[src/rtl/spi_pkg.sv]
// Shared types and constants for the SPI SCLK engine: FSM encoding, SPI mode
// codes and the edge-counter width helper.
package spi_pkg;

  typedef enum logic [1:0] {
    ST_IDLE  = 2'd0,
    ST_RUN   = 2'd1,
    ST_GUARD = 2'd2
  } state_e;

  // SPI modes as {cpol, cpha}
  localparam logic [1:0] SPI_MODE0 = 2'b00;
  localparam logic [1:0] SPI_MODE1 = 2'b01;
  localparam logic [1:0] SPI_MODE2 = 2'b10;
  localparam logic [1:0] SPI_MODE3 = 2'b11;

  localparam int SPI_DIV_W  = 9;
  localparam int SPI_BITS_W = 6;

  // Edge counter must reach 2*(2^BITS_W-1), which needs one extra bit.
  function automatic int spi_edge_w(input int bits_w);
    return bits_w + 1;
  endfunction

endpackage

[src/rtl/spi_half_period_counter.sv]
// Prescaler that counts 0..hp-1 and pulses tick on the terminal count.
module spi_half_period_counter #(
  parameter int DIV_W = 9
) (
  input  logic             clock,
  input  logic             reset_n,
  input  logic             clear,
  input  logic             enable,
  input  logic [DIV_W-1:0] hp,
  output logic             tick
);

  logic [DIV_W-1:0] cnt_q, cnt_d;

  // hp is never 0 here, so hp-1 cannot wrap.
  assign tick = enable && !clear && (cnt_q == (hp - DIV_W'(1)));

  always_comb begin
    cnt_d = cnt_q;
    if (clear) begin
      cnt_d = '0;
    end else if (enable) begin
      cnt_d = tick ? '0 : (cnt_q + DIV_W'(1));
    end
  end

  always_ff @(posedge clock or negedge reset_n) begin
    if (!reset_n) begin
      cnt_q <= '0;
    end else begin
      cnt_q <= cnt_d;
    end
  end

endmodule

[src/rtl/spi_sclk_engine.sv]
// SPI serial-clock engine: bounded SCLK burst with runtime half-period, bit
// count and mode, plus launch/sample strobes and busy/done handshake.
module spi_sclk_engine
  import spi_pkg::*;
#(
  parameter int DIV_W  = SPI_DIV_W,
  parameter int BITS_W = SPI_BITS_W
) (
  input  logic              clock,
  input  logic              reset_n,
  input  logic              start,
  input  logic              abort,
  input  logic [DIV_W-1:0]  half_period,
  input  logic [BITS_W-1:0] num_bits,
  input  logic              cpol,
  input  logic              cpha,
  output logic              sclk,
  output logic              launch_t,
  output logic              sample_t,
  output logic              busy,
  output logic              done
);

  localparam int EDGE_W = spi_edge_w(BITS_W);

  state_e            state_q, state_d, state_eff;
  logic [DIV_W-1:0]  hp_q, hp_d, hp_in, hp_eff;
  logic [BITS_W-1:0] nb_q, nb_d, nb_eff;
  logic [1:0]        mode_q, mode_d, mode_eff;
  logic [EDGE_W-1:0] edge_q, edge_d, last_edge;
  logic              sclk_q, sclk_d;
  logic              launch_q, launch_d;
  logic              sample_q, sample_d;
  logic              busy_q, busy_d;
  logic              done_q, done_d;
  logic              accept, cancel, cnt_en, tick, lead_sample, edge_last;

  assign accept = (state_q == ST_IDLE) && start && !abort;
  assign cancel = (state_q != ST_IDLE) && abort;
  assign hp_in  = (half_period == '0) ? DIV_W'(1) : half_period;

  // The accept cycle already behaves like the first cycle of the burst, using
  // the live inputs, so edge k lands exactly (k+1)*hp cycles after accept.
  assign hp_eff   = accept ? hp_in : hp_q;
  assign nb_eff   = accept ? num_bits : nb_q;
  assign mode_eff = accept ? {cpol, cpha} : mode_q;
  assign state_eff = accept ? ((num_bits == '0) ? ST_GUARD : ST_RUN)
                   : (cancel ? ST_IDLE : state_q);

  assign lead_sample = (mode_eff == SPI_MODE0) || (mode_eff == SPI_MODE2);
  assign last_edge   = {nb_eff, 1'b0} - EDGE_W'(1);
  assign edge_last   = (edge_q == last_edge);
  assign cnt_en      = (state_eff == ST_RUN) || ((state_eff == ST_GUARD) && !done_q);

  spi_half_period_counter #(
    .DIV_W (DIV_W)
  ) u_prescaler (
    .clock   (clock),
    .reset_n (reset_n),
    .clear   (!cnt_en),
    .enable  (cnt_en),
    .hp      (hp_eff),
    .tick    (tick)
  );

  always_comb begin
    state_d  = state_q;
    hp_d     = hp_q;
    nb_d     = nb_q;
    mode_d   = mode_q;
    edge_d   = edge_q;
    sclk_d   = mode_q[1];
    launch_d = 1'b0;
    sample_d = 1'b0;
    done_d   = 1'b0;

    if (accept) begin
      hp_d   = hp_in;
      nb_d   = num_bits;
      mode_d = {cpol, cpha};
      edge_d = '0;
    end

    unique case (state_eff)
      ST_IDLE: begin
        state_d = ST_IDLE;
        edge_d  = '0;
      end
      ST_RUN: begin
        state_d  = ST_RUN;
        launch_d = accept && lead_sample;
        if (tick) begin
          edge_d = edge_q + EDGE_W'(1);
          if (lead_sample) begin
            sample_d = !edge_q[0];
            launch_d = launch_d || (edge_q[0] && !edge_last);
          end else begin
            sample_d = edge_q[0];
            launch_d = !edge_q[0];
          end
          if (edge_last) begin
            state_d = ST_GUARD;
            edge_d  = '0;
          end
        end
        sclk_d = mode_eff[1] ^ edge_d[0];
      end
      ST_GUARD: begin
        // done is shown for one cycle while still busy; IDLE follows it.
        state_d = done_q ? ST_IDLE : ST_GUARD;
        sclk_d  = mode_eff[1];
        done_d  = tick;
      end
      default: begin
        state_d = ST_IDLE;
        edge_d  = '0;
      end
    endcase

    busy_d = (state_d != ST_IDLE);
  end

  always_ff @(posedge clock or negedge reset_n) begin
    if (!reset_n) begin
      state_q  <= ST_IDLE;
      hp_q     <= '0;
      nb_q     <= '0;
      mode_q   <= '0;
      edge_q   <= '0;
      sclk_q   <= 1'b0;
      launch_q <= 1'b0;
      sample_q <= 1'b0;
      busy_q   <= 1'b0;
      done_q   <= 1'b0;
    end else begin
      state_q  <= state_d;
      hp_q     <= hp_d;
      nb_q     <= nb_d;
      mode_q   <= mode_d;
      edge_q   <= edge_d;
      sclk_q   <= sclk_d;
      launch_q <= launch_d;
      sample_q <= sample_d;
      busy_q   <= busy_d;
      done_q   <= done_d;
    end
  end

  assign sclk     = sclk_q;
  assign launch_t = launch_q;
  assign sample_t = sample_q;
  assign busy     = busy_q;
  assign done     = done_q;

endmodule

[config.mk]
export PLATFORM = ihp-sg13g2
export DESIGN_NAME = spi_sclk_engine
export DESIGN_NICKNAME = d
export VERILOG_FILES = /design/src/rtl/spi_pkg.sv /design/src/rtl/spi_half_period_counter.sv /design/src/rtl/spi_sclk_engine.sv
export SDC_FILE = /design/constraint.sdc
export NUM_CORES = 1
export LEC_CHECK = 0
export BUFFER_PORTS_ARGS = -buffer_cell sg13g2_buf_2
export CAP_MARGIN = 10
export CORE_MARGIN = 20
export CORE_UTILIZATION = 30
export DETAILED_ROUTE_END_ITERATION = 6
export SYNTH_ARGS = -nofsm -noshare
export SYNTH_HDL_FRONTEND = slang
export SYNTH_SLANG_ARGS = --single-unit
[constraint.sdc]
create_clock -name clock -period 2.7 [get_ports clock]
set_clock_uncertainty 0.1 [all_clocks]
set_input_delay 0.27 -clock clock [delete_from_list [all_inputs] [get_ports clock]]
set_output_delay 0.27 -clock clock [all_outputs]
set_load 0.01 [all_outputs]
=== Word-level counts from Yosys, hierarchy flattened ===
Index checks and enable logic that the tools add are counted.

* Bitwise operators: 1
* Add/sub/neg operators: 4
* Multiply operators: 0
* Reductions and logical operators: 20
* Equality and inequality tests: 5
* Order comparisons: 0
* Mux-type cells: 26
* Shift operators: 0
* Divide/modulo/power cells: 0

{| class="wikitable"
|+ Operators by type and width
! kind !! number
|-
| $mux 9 || 4
|-
| $mux 7 || 4
|-
| $mux 2 || 7
|-
| $pmux 7 s2 || 1
|-
| $add 9x1->9 const B || 1
|-
| $eq 9x9->1 || 1
|-
| $logic_not 9->1 || 1
|-
| $sub 9x1->9 const B || 1
|-
| $add 7x1->7 const B || 1
|-
| $eq 7x7->1 || 1
|-
| $logic_and 1x1->1 || 7
|-
| $mux 1 || 7
|-
| $sub 7x1->7 const B || 1
|-
| $logic_not 6->1 || 1
|-
| $mux 6 || 1
|-
| $eq 2x2->1 const B || 2
|-
| $logic_not 1->1 || 4
|-
| $logic_not 2->1 || 2
|-
| $pmux 2 s2 || 1
|-
| $reduce_bool 2->1 || 2
|-
| $logic_or 1x1->1 || 3
|-
| $eq 2x1->1 const B || 1
|-
| $pmux 1 s2 || 1
|-
| $xor 1x1->1 || 1
|}

* Memories: 0
* Logic and storage cells: 67
* Bits of input ports: 21
* Memory bits (writable): 0
* Flip-flop bits (word level): 40
* Output and inout port bits: 5
* Bits in latches: 0
* Memory bits (read-only): 0

=== Logic depth before layout (Yosys ltp) ===
Gate-level depths: netlist of run 1.

* Word-level depth: 12
* Depth in mapped cells: 14
* Depth with buffers taken out: 11

=== Modules after synthesis ===
A second synthesis of run 1 with hierarchy kept.

* Cells, all modules: 268
* Area, all modules: 4,407.0 µm²

{| class="wikitable"
|+ Modules (own cells, without submodules)
! module !! instances !! seq. area each (µm²) !! area each (µm²) !! cells an instance
|-
| spi_sclk_engine || 1 || 1,518.7 || 3,138.7 || 180
|-
| spi_half_period_counter || 1 || 440.9 || 1,268.3 || 88
|}

=== Least setup slack after synthesis of run 1 ===
Ideal clock, no wire load.

* Kind: input port to flip-flop
* Start: input abort
* End: register edge_q[5]
* Stages on the path: 13
* Arrival: 1,845 ps
* Path slack: 637 ps
* Required time: 2,482 ps
* Path buffers: 3
* Library setup time: 118 ps
* Path through: or2_1 -> buf_1 -> nor2_1 -> buf_4 -> mux2_1 -> nor3_2 -> nand4_1 -> and4_1 -> nor3_1 -> and3_1 -> buf_2 -> a21o_1 -> mux2_1

* Cells in the longest elaborated chain, start to end: 10
* Elaborated cells on any way between the ends: 21
* Classes of those cells: 2 x add/sub; 4 x eq/ne; 9 x mux; 6 x reduce/logical

{| class="wikitable"
|+ RTL lines
! element !! RTL line !! source
|-
| start, declared || spi_sclk_engine.sv:12 || <nowiki>input logic abort,</nowiki>
|-
| parallel branches: the longest is 9 deep, another holds $sub 9x1->9 || n/a ||
|-
| $pmux 7 s2 (*) || spi_sclk_engine.sv:84 || <nowiki>unique case (state_eff)</nowiki>
|-
| net edge_d[5] || spi_sclk_engine.sv:30 || <nowiki>logic [EDGE_W-1:0] edge_q, edge_d, last_edge;</nowiki>
|-
| end signal, assigned || spi_sclk_engine.sv:140 || <nowiki>edge_q <= edge_d;</nowiki>
|-
| end, declared || spi_sclk_engine.sv:30 ||
|}

Mark *: on every way through the listed nets, which the timed path passes. The select of a mux whose other input is x is not followed.

=== Worst setup path in the final report of run 1 ===
* Start: register state_q[1]
* End: register edge_q[5]

* Cells in the longest elaborated chain, start to end: 11
* Elaborated cells on any way between the ends: 23
* Classes of those cells: 2 x add/sub; 4 x eq/ne; 9 x mux; 8 x reduce/logical

{| class="wikitable"
|+ RTL lines
! element !! RTL line !! source
|-
| start, declared || spi_sclk_engine.sv:26 || <nowiki>state_e state_q, state_d, state_eff;</nowiki>
|-
| start signal, assigned || spi_sclk_engine.sv:136 || <nowiki>state_q <= state_d;</nowiki>
|-
| parallel branches: the longest is 10 deep, another holds $sub 9x1->9 || n/a ||
|-
| $pmux 7 s2 (*) || spi_sclk_engine.sv:84 ||
|-
| net edge_d[5] || spi_sclk_engine.sv:30 ||
|}

Marks and branches as above.

==> qor.log, run 1 <==
[clocking] maximum level of the CTS H-tree 3
[route] overall routed net length 8.29 mm
[layout] Filler cells 945
[placed_design] Final GP Congestion 0.464
[synth] register bit count reported by yosys 40
[setup_path] worst-case register-to-register setup slack 0.21 ns
[setup_path] Critical-path top delay cell sg13g2_nor2_1
[synth] number of distinct library cells after synthesis 32
[route] Metal3 wire length 3.44 mm
[grt] global routing usage summed across all routing layers 4.57%
[synth] Syn Area/Cell 15.7 um2
[timing] RSZ-0062 raised after global routing false
[synth] most used flip-flop cell after synthesis sg13g2_dfrbpq_1
[timing] final hold violations 0
[floorplan] total I/O pin count 26
[setup_path] Critical Path Sink Type flip-flop
[layout] synth-to-layout area growth 8.98%
[setup_path] required time at the worst-slack endpoint 2.72 ns
[timing] Tmin final 2.49 ns
[clocking] Resized Gates After CTS 0
[floorplan] Die Area 0.0262 mm2
[synth] netlist area before placement 0.00445 mm2
[synth] share of synthesized area occupied by flip-flops and latches 44.1%
[clocking] CTS Root Buffer Type sg13g2_buf_4
[route] vias post-DR 2095
[grt] wire length of the first global-routing pass 13.7 mm
[job] Max Cap Viol 0
[floorplan] number of standard-cell rows in the floorplan 31
[power_and_ir_drop] pwr/cell area 274 mW/mm2
[grt] maximum number of pins on one net before global-route repair 9
[clocking] setup fix buffers added after clock tree synthesis 0
[clocking] number of buffers created by CTS 9
[power_and_ir_drop] Lkg Pwr 602 nW
[layout] total number of nets in the final design 350
[timing] highest attainable clock frequency 0.401 GHz
[floorplan] initial cell density of the core 31.3%
[worst_hold_path] Hold Path Class primary input to flip-flop
[floorplan] CORE AREA 0.0142 mm2
[setup_path] arrival time of the worst setup path 2.51 ns
[floorplan] number of tap cells inserted 0
[route] total Metal4 wirelength after detailed routing 194 um
[clocking] number of buffers between clock root and the deepest sink 2
[layout] Final Cell Area 0.00485 mm2
[synth] synth warn 1
[floorplan] die extent in y 162 um
[timing] Total Negative Setup Slacks 0 ns
[outcome] status finished clean
[setup_path] delay of the slowest cell on the worst path 0.25 ns
[setup_path] most frequent cell on the critical path sg13g2_buf_1
[setup_path] worst-path cell chain or2_1, nor2_1, buf_1, buf_1, mux2_1, xnor2_1, and3_1, a22oi_1, or3_1, and3_1, buf_1, a21o_1, mux2_1
[layout] share of cells above drive strength 1 12.2%
[route] drt via density 6.41
[timing] final critical-path share of the clock period 92.4%
[setup_path] crit path from state_q[1]$_DFF_PN0_
[route] initial DRC count 94
[setup_path] startpoint of the lowest-slack register-to-register path state_q[1]$_DFF_PN0_
[grt] Metal4 routing resource usage after global routing 0%
[clocking] count of hold-fix buffers inserted at cts 0
[layout] Register Area 0.00196 mm2
[timing] endpoints failing setup 0
[synth] Syn Nets 305
[placed_design] port bufs 25
[timing] number of max-fanout violations in the final report 0
[setup_path] Crit Path Max Fanout 8
[setup_path] FF-to-FF End edge_q[5]$_DFF_PN0_
[clocking] CTS tree done
[grt] vias in the first global route 2173
[layout] final antenna diode count 0
[setup_path] critical path capture point edge_q[5]$_DFF_PN0_
[route] post-detailed-route DRC marker count 0
[setup_path] Worst R2R Path Depth 13
[setup_path] CP startpoint kind flip-flop
[clocking] clock latency on the worst-skew pair 0.23 ns
[synth] post-synthesis instance total 284
[timing] total count of max-transition violations in the final report 0
[power_and_ir_drop] worst IR drop on VDD 4680 uV
[clocking] Sinks on Clock Net 40
[route] number of nets still failing antenna checks after routing 0
[clocking] clock-pin transition on the worst setup and hold timing paths 0.04 ns
[route] average detailed-routed wire length per instance 25.3 um
[grt] GRT Metal3 Usage 6.68%
[grt] Metal2 routing resource usage after global routing 12.3%
[floorplan] die width 162 um
[setup_path] type of the worst setup path flip-flop to flip-flop
[grt] highest-utilization routing layer at the global route stage Metal2
[layout] area of combinational cells with multiple inputs 0.00226 mm2
[placed_design] placed cell areas 0.00472 mm2
[timing] worst-margin pin slew 0.449 ns
[route] Metal2 routed wirelength after detailed routing 4.65 mm
[timing] headroom to the max-slew limit 82.1%
[grt] antenna violations before repair 0
[placed_design] HPWL Detailed 6.69 mm
[grt] gr ovfl total 0
[route] 1st-pass router iterations 4
[how the worst min path moves through the flow]
stage                     slack (ns)                start  cells past startpoint                  end
after global placement          0.21  edge_q[6]$_DFF_PN0_                      2  edge_q[6]$_DFF_PN0_
after CTS                       0.14       half_period[2]                      2    hp_q[2]$_DFF_PN0_
final                           0.15       half_period[2]                      2    hp_q[2]$_DFF_PN0_
after global routing            0.14       half_period[2]                      2    hp_q[2]$_DFF_PN0_
after floorplan                 0.19  edge_q[6]$_DFF_PN0_                      2  edge_q[6]$_DFF_PN0_
after detailed placement        0.22  edge_q[6]$_DFF_PN0_                      2  edge_q[6]$_DFF_PN0_
[layout make-up]
type                            instances  share of cell area (%)
Clock buffer                            9                    2.70
Inverter                               24                    2.70
Sequential cell                        40                    40.4
Multi-Input combinational cell        210                    46.6
Timing Repair Buffer                   44                    7.56
[worst max-delay path: cells and delay by family (launching register included)]
| kind | cells | cell delay (ns) |
|---|---|---|
| simple gates | 5 | 0.91 |
| buf+inv | 3 | 0.54 |
| mux | 2 | 0.31 |
| flops | 1 | 0.24 |
| compound gates | 2 | 0.19 |
| xor+xnor | 1 | 0.09 |
[metrics by stage]
stage	std cells	setup WS (ns)	utilization, %	power, W	hold WS, ns
floorplan	284	0.637	-	0.00102	0.190
global placement	318	0.236	33.1	0.00107	0.212
finish	327	0.206	34.1	0.00133	0.154
CTS	327	0.201	34.1	0.00133	0.144
detailed placement	318	0.122	33.1	0.00108	0.218
global route	327	0.00264	34.1	0.00138	0.135
[registers in the layout (all words and copies together), names as in the netlist]
name	cells
edge_q	7
sample_t	1
done	1
u_prescaler.cnt_q	9
mode_q	2
launch_t	1
nb_q	6
busy	1
sclk	1
state_q	2
hp_q	9
[per-layer routing]
metal   up-vias  part of all wire (%)
Metal1     1104                     -
Metal2      951                    56
Metal4        0                   2.3
Metal5        -                     0
Metal3       40                    42
[synth_stat cells (all sizes together) (4+ instances only)]
| cell type | count | area share, % |
|---|---|---|
| inv | 24 | 2.9 |
| nand3b | 6 | 1.7 |
| a21oi | 14 | 2.9 |
| a22oi | 8 | 2.0 |
| and4 | 4 | 1.3 |
| nor2b | 6 | 1.3 |
| xnor2 | 18 | 5.9 |
| mux2 | 16 | 6.5 |
| dfrbpq | 40 | 44 |
| and3 | 4 | 1.1 |
| o21ai | 16 | 3.3 |
| a21o | 5 | 1.4 |
| buf | 10 | 2.2 |
| nor2 | 19 | 3.1 |
| nor3 | 24 | 5.2 |
| nand2 | 22 | 3.7 |
| nand4 | 5 | 1.2 |
| nor4 | 5 | 1.2 |
| and2 | 5 | 1.0 |
| nand2b | 9 | 2.0 |
| nand3 | 11 | 2.2 |
[layout by cell type (no fill, tap or decap)]
cell	synthesis	routed
sg13g2_dfrbpq_1	40	40
sg13g2_buf_2	2	26
sg13g2_inv_1	24	24
sg13g2_nor3_1	22	22
sg13g2_nand2_1	21	21
sg13g2_nor2_1	19	19
sg13g2_xnor2_1	18	18
sg13g2_buf_1	5	18
sg13g2_mux2_1	16	16
sg13g2_o21ai_1	16	16
sg13g2_a21oi_1	14	14
sg13g2_nand3_1	11	11
sg13g2_buf_4	3	9
sg13g2_a22oi_1	8	8
sg13g2_nand2b_1	8	8
sg13g2_nand3b_1	6	6
sg13g2_a21o_1	5	5
sg13g2_nor4_1	5	5
sg13g2_nor2b_1	5	5
sg13g2_nand4_1	5	5
sg13g2_and2_1	5	5
sg13g2_and3_1	4	4
sg13g2_and4_1	4	4
sg13g2_or2_1	3	3
sg13g2_or3_1	3	3
sg13g2_xor2_1	3	3
sg13g2_a221oi_1	3	3
sg13g2_nor3_2	2	2
sg13g2_nand2b_2	1	1
sg13g2_nor2b_2	1	1
sg13g2_nand2_2	1	1
sg13g2_or4_1	1	1
[report_power, final]
part           internal (W)  switching (W)
sequential         0.000862      0.0000206
clock              0.000122       0.000133
combinational     0.0000864       0.000102
[cells by family (layout without fill, tap and decap cells)]
family                 Yosys count  count (layout)  share of synthesized area (%)
multiplexers                    16              16                           6.53
AO/OA/AOI/OAI                   46              46                           10.5
XOR/XNOR                        21              21                           6.85
buffers and inverters           34              77                           5.14
AND/OR/NAND/NOR                127             127                           26.9
flip-flops                      40              40                           44.1
No activity file was read; power rests on OpenSTA's default activity.
==> run 2: changes to the inputs <==
--- a/config.mk
+++ b/config.mk
@@ -10,6 +10,7 @@
 export CORE_MARGIN = 20
 export CORE_UTILIZATION = 30
 export DETAILED_ROUTE_END_ITERATION = 6
+export REMOVE_ABC_BUFFERS = 1
 export SYNTH_ARGS = -nofsm -noshare
 export SYNTH_HDL_FRONTEND = slang
 export SYNTH_SLANG_ARGS = --single-unit
==> qor.log, run 2 (synthesis gave the netlist of run 1 again) <==
[route] 1st-pass router iterations 4
[clocking] Resized Gates After CTS 0
[setup_path] Critical-path top delay cell sg13g2_nor2_1
[setup_path] worst-path cell chain or2_1, nor2_1, buf_1, mux2_1, xor2_1, o21ai_1, a22oi_1, or3_1, and3_1, buf_1, a21oi_1, o21ai_1
[clocking] CTS Root Buffer Type sg13g2_buf_4
[grt] gr ovfl total 0
[timing] endpoints failing setup 0
[setup_path] worst-case register-to-register setup slack 0.22 ns
[setup_path] Crit Path Max Fanout 8
[layout] highest-count cells in the layout ignoring fill and taps sg13g2_dfrbpq_1, sg13g2_buf_2, sg13g2_inv_1, sg13g2_buf_1, sg13g2_nor3_1
[route] number of nets still failing antenna checks after routing 0
[setup_path] Critical Path Sink Type flip-flop
[clocking] clock latency on the worst-skew pair 0.23 ns
[grt] antenna violations before repair 0
[timing] Total Negative Setup Slacks 0 ns
[setup_path] Worst R2R Path Depth 12
[layout] Largest regs hp_q (9), u_prescaler.cnt_q (9), edge_q (7)
[floorplan] Die Area 0.0262 mm2
[placed_design] HPWL Detailed 6.80 mm
[setup_path] critical path's top delay family simple AND/OR/NAND/NOR gates
[timing] final hold violations 0
[route] initial DRC count 144
[floorplan] initial cell density of the core 31.3%
[setup_path] type of the worst setup path flip-flop to flip-flop
[clocking] number of buffers between clock root and the deepest sink 2
[power_and_ir_drop] Lkg Pwr 599 nW
[timing] Tmin final 2.48 ns
[power_and_ir_drop] pwr/cell area 272 mW/mm2
[setup_path] Buffers & Inverters on Critical Path 2
[route] drt via density 6.48
[timing] number of max-fanout violations in the final report 0
[setup_path] required time at the worst-slack endpoint 2.69 ns
[route] post-detailed-route DRC marker count 0
[floorplan] die extent in y 162 um
[route] vias post-DR 2153
[timing] final critical-path share of the clock period 92.0%
[setup_path] FF-to-FF End edge_q[2]$_DFF_PN0_
[placed_design] Final GP Congestion 0.486
[power_and_ir_drop] worst IR drop on VDD 6920 uV
[timing] worst-margin pin slew 0.379 ns
[floorplan] CORE AREA 0.0142 mm2
[floorplan] number of tap cells inserted 0
[clocking] setup fix buffers added after clock tree synthesis 0
[setup_path] arrival time of the worst setup path 2.47 ns
[clocking] Sinks on Clock Net 40
[floorplan] die width 162 um
[clocking] count of hold-fix buffers inserted at cts 0
[placed_design] port bufs 25
[clocking] CTS tree done
[layout] most frequent standard cell in the layout excluding fill and tap cells sg13g2_dfrbpq_1
[layout] final core utilization 34.3%
[grt] global routing usage summed across all routing layers 4.50%
[floorplan] total I/O pin count 26
[timing] highest attainable clock frequency 0.403 GHz
[layout] synth-to-layout area growth 9.75%
[grt] vias in the first global route 2165
[clocking] number of buffers created by CTS 9
[grt] wire length of the first global-routing pass 13.2 mm
[floorplan] number of standard-cell rows in the floorplan 31
[route] overall routed net length 8.48 mm
[timing] headroom to the max-slew limit 84.9%
[outcome] status finished clean
[setup_path] CP startpoint kind flip-flop
[grt] maximum number of pins on one net before global-route repair 9
[setup_path] delay of the slowest cell on the worst path 0.34 ns
[clocking] maximum level of the CTS H-tree 3
[layout] final antenna diode count 0
[setup_path] startpoint of the lowest-slack register-to-register path state_q[1]$_DFF_PN0_
[job] Max Cap Viol 0
[timing] RSZ-0062 raised after global routing false
[clocking] clock-pin transition on the worst setup and hold timing paths 0.04 ns
[route] average detailed-routed wire length per instance 25.5 um
[layout] total number of nets in the final design 355
[timing] total count of max-transition violations in the final report 0
[worst_hold_path] Hold Path Class primary input to asynchronous set/reset pin
[layout] share of cells above drive strength 1 11.7%
run 2: cell types whose count changed in the layout (fill, tap and decap cells not counted):
cell / before / now
sg13g2_buf_1: 18 / 24
sg13g2_buf_2: 26 / 25
run 2: worst max-delay path by stage:
stage	startpoint	slack [ns]	cells after the start	endpoint
2_1_floorplan	abort	0.14	10	edge_q[5]$_DFF_PN0_
3_3_place_gp	abort	0.17	13	edge_q[2]$_DFF_PN0_
3_5_place_dp	abort	0.13	13	edge_q[2]$_DFF_PN0_
4_1_cts	state_q[1]$_DFF_PN0_	0.20	12	edge_q[2]$_DFF_PN0_
5_1_grt	state_q[1]$_DFF_PN0_	0.02	12	edge_q[2]$_DFF_PN0_
6_report	state_q[1]$_DFF_PN0_	0.22	12	edge_q[2]$_DFF_PN0_
run 2: per-layer routing:
metal / vias up / routed length [um] / GRT usage, % / part of all wire (%)
Metal1: 1120 / - / - / -
Metal3: 43 / 4020 / 7.39 / 47
Metal5: - / 0 / 0 / 0
Metal4: 0 / 270 / 0 / 3.2
Metal2: 990 / 4190 / 11.0 / 49
run 2: cell type report:
| cell class | count | area, um2 |
|---|---|---|
| Fill cell | 944 | 9350 |
| Timing Repair Buffer | 49 | 401 |
| Inverter | 24 | 131 |
| Sequential cell | 40 | 1960 |
| Clock buffer | 9 | 131 |
| Multi-Input combinational cell | 210 | 2260 |
run 2: stage by stage:
step	power, W	hold WS, ns	worst slack (ns)	cell area, um2	cells
after floorplan	0.00102	0.190	0.139	4350	274
final	0.00133	0.126	0.216	4880	332
after global placement	0.00108	0.216	0.171	4750	323
after CTS	0.00133	0.118	0.197	4880	332
after detailed placement	0.00108	0.212	0.133	4750	323
after global routing	0.00138	0.0970	0.0237	4880	332
run 2: where the power goes:
group	internal, W	switching [W]
Combinational	0.0000871	0.000103
Clock	0.000122	0.000130
Sequential	0.000863	0.0000203
Total	0.00107	0.000253
==> run 3: changes to the inputs <==
--- a/config.mk
+++ b/config.mk
@@ -8,8 +8,10 @@
 export BUFFER_PORTS_ARGS = -buffer_cell sg13g2_buf_2
 export CAP_MARGIN = 10
 export CORE_MARGIN = 20
-export CORE_UTILIZATION = 30
+export CORE_UTILIZATION = 50
 export DETAILED_ROUTE_END_ITERATION = 6
+export PLACE_DENSITY = 0.7
+export RECOVER_POWER = 25
 export REMOVE_ABC_BUFFERS = 1
 export SYNTH_ARGS = -nofsm -noshare
 export SYNTH_HDL_FRONTEND = slang
==> qor.log, run 3 (synthesis gave the netlist of run 1 again) <==
[timing] total count of max-transition violations in the final report 0
[clocking] count of hold-fix buffers inserted at cts 0
[layout] Largest regs hp_q (9), u_prescaler.cnt_q (9), edge_q (7)
[setup_path] CP startpoint kind flip-flop
[power_and_ir_drop] pwr/cell area 271 mW/mm2
[clocking] setup fix buffers added after clock tree synthesis 0
[clocking] clock-pin transition on the worst setup and hold timing paths 0.04 ns
[layout] final antenna diode count 0
[timing] headroom to the max-slew limit 86.2%
[grt] antenna violations before repair 0
[timing] RSZ-0062 raised after global routing false
[placed_design] worst slack, placed 0.243 ns
[clocking] number of buffers created by CTS 9
[power_and_ir_drop] Lkg Pwr 250 nW
[grt] vias in the first global route 2082
[route] initial DRC count 133
[layout] total number of nets in the final design 354
[grt] wire length of the first global-routing pass 12.5 mm
[grt] maximum number of pins on one net before global-route repair 9
[job] Max Cap Viol 0
[floorplan] number of standard-cell rows in the floorplan 24
[timing] highest attainable clock frequency 0.416 GHz
[route] number of nets still failing antenna checks after routing 0
[timing] final critical-path share of the clock period 89.0%
[route] overall routed net length 7.82 mm
[clocking] CTS tree done
[placed_design] Final GP Congestion 0.490
[timing] Total Negative Setup Slacks 0 ns
[clocking] CTS Root Buffer Type sg13g2_buf_4
[setup_path] Critical-path top delay cell sg13g2_dfrbpq_1
[outcome] status finished clean
[clocking] number of buffers between clock root and the deepest sink 2
[clocking] Resized Gates After CTS 0
[setup_path] Buffers & Inverters on Critical Path 2
[layout] synth-to-layout area growth 9.63%
[setup_path] required time at the worst-slack endpoint 2.72 ns
[route] 1st-pass router iterations 4
[floorplan] initial cell density of the core 52.1%
[floorplan] CORE AREA 0.00853 mm2
[floorplan] total I/O pin count 26
[timing] worst-margin pin slew 0.346 ns
[route] vias post-DR 2077
[setup_path] worst-path cell chain or2_1, nor2_1, buf_1, buf_1, mux2_1, xor2_1, o21ai_1, a22oi_1, or3_1, and3_1, a21o_1, mux2_1
[placed_design] placed cell areas 0.00475 mm2
[setup_path] Crit Path Max Fanout 8
[route] average detailed-routed wire length per instance 23.6 um
[layout] final cell count without fillers 331
[grt] gr ovfl total 0
[grt] global routing usage summed across all routing layers 6.30%
[layout] Filler cells 467
[floorplan] Die Area 0.0180 mm2
[setup_path] delay of the slowest cell on the worst path 0.25 ns
[floorplan] die extent in y 134 um
[timing] Tmin final 2.40 ns
[timing] endpoints failing setup 0
[placed_design] Cells after DPL 322
[layout] Final Cell Area 0.00488 mm2
[layout] most frequent standard cell in the layout excluding fill and tap cells sg13g2_dfrbpq_1
[setup_path] arrival time of the worst setup path 2.42 ns
[floorplan] number of tap cells inserted 0
[placed_design] HPWL Detailed 6.21 mm
[clocking] clock latency on the worst-skew pair 0.23 ns
[setup_path] critical path's top delay family simple AND/OR/NAND/NOR gates
[layout] highest-count cells in the layout ignoring fill and taps sg13g2_dfrbpq_1, sg13g2_buf_2, sg13g2_inv_1
[clocking] Sinks on Clock Net 40
[setup_path] Critical Path Sink Type flip-flop
[timing] final hold violations 0
[clocking] maximum level of the CTS H-tree 3
[setup_path] type of the worst setup path flip-flop to flip-flop
[power_and_ir_drop] overall power consumption 0.00132 W
[layout] share of cells above drive strength 1 12.1%
[timing] worst-case setup margin in the final layout 0.298 ns
[floorplan] die width 134 um
[power_and_ir_drop] worst IR drop on VDD 3200 uV
[route] drt via density 6.27
[route] post-detailed-route DRC marker count 0
[placed_design] port bufs 25
[worst_hold_path] Hold Path Class primary input to flip-flop
[timing] number of max-fanout violations in the final report 0
run 3: cell types whose count changed in the layout (fill, tap and decap cells not counted):
cell | previous run | this run
sg13g2_buf_2 | 25 | 26
sg13g2_buf_1 | 24 | 22
run 3: final timing paths:
| check | startpoint | end | slack [ns] | cells past startpoint |
|---|---|---|---|---|
| max | state_q[1]$_DFF_PN0_ | edge_q[5]$_DFF_PN0_ | 0.30 | 12 |
| max reg2reg | state_q[1]$_DFF_PN0_ | edge_q[5]$_DFF_PN0_ | 0.30 | 12 |
| min reg2reg | edge_q[6]$_DFF_PN0_ | edge_q[6]$_DFF_PN0_ | 0.22 | 2 |
| min in group asynchronous | reset_n | mode_q[1]$_DFF_PN0_ | 0.29 | 1 |
| min | cpol | mode_q[1]$_DFF_PN0_ | 0.14 | 3 |
| max in group asynchronous | reset_n | hp_q[3]$_DFF_PN0_ | 1.71 | 3 |
run 3: per-layer routing:
metal   up-vias  global-route usage, %  routed length, um
Metal1     1114                      -                  -
Metal2      932                   15.5               3950
Metal3       31                   10.3               3730
Metal4        0                      0                140
Metal5        -                      0                  0
run 3: final cells by class:
| type | count | area (um2) | area share [%] |
|---|---|---|---|
| Sequential cell | 40 | 1960 | 40.2 |
| Inverter | 24 | 131 | 2.68 |
| Clock buffer | 9 | 131 | 2.68 |
| Multi-Input combinational cell | 210 | 2260 | 46.3 |
| Timing Repair Buffer | 48 | 396 | 8.11 |
run 3: power by group:
part           switching, W  total [W]  internal [W]
sequential        0.0000198   0.000882      0.000863
clock              0.000130   0.000252      0.000122
combinational     0.0000995   0.000186     0.0000870
total              0.000249    0.00132       0.00107
run 3: metrics by stage:
| step | utilization, % | hold WS [ns] |
|---|---|---|
| after floorplan | - | 0.190 |
| after global placement | 55.6 | 0.210 |
| after detailed placement | 55.6 | 0.210 |
| after CTS | 57.1 | 0.132 |
| after global routing | 57.1 | 0.123 |
| final | 57.1 | 0.144 |
run 3: worst min-delay path: stages:
cell	delay, ns
sg13g2_buf_2	0.06
sg13g2_nand2_1	0.03
sg13g2_o21ai_1	0.07
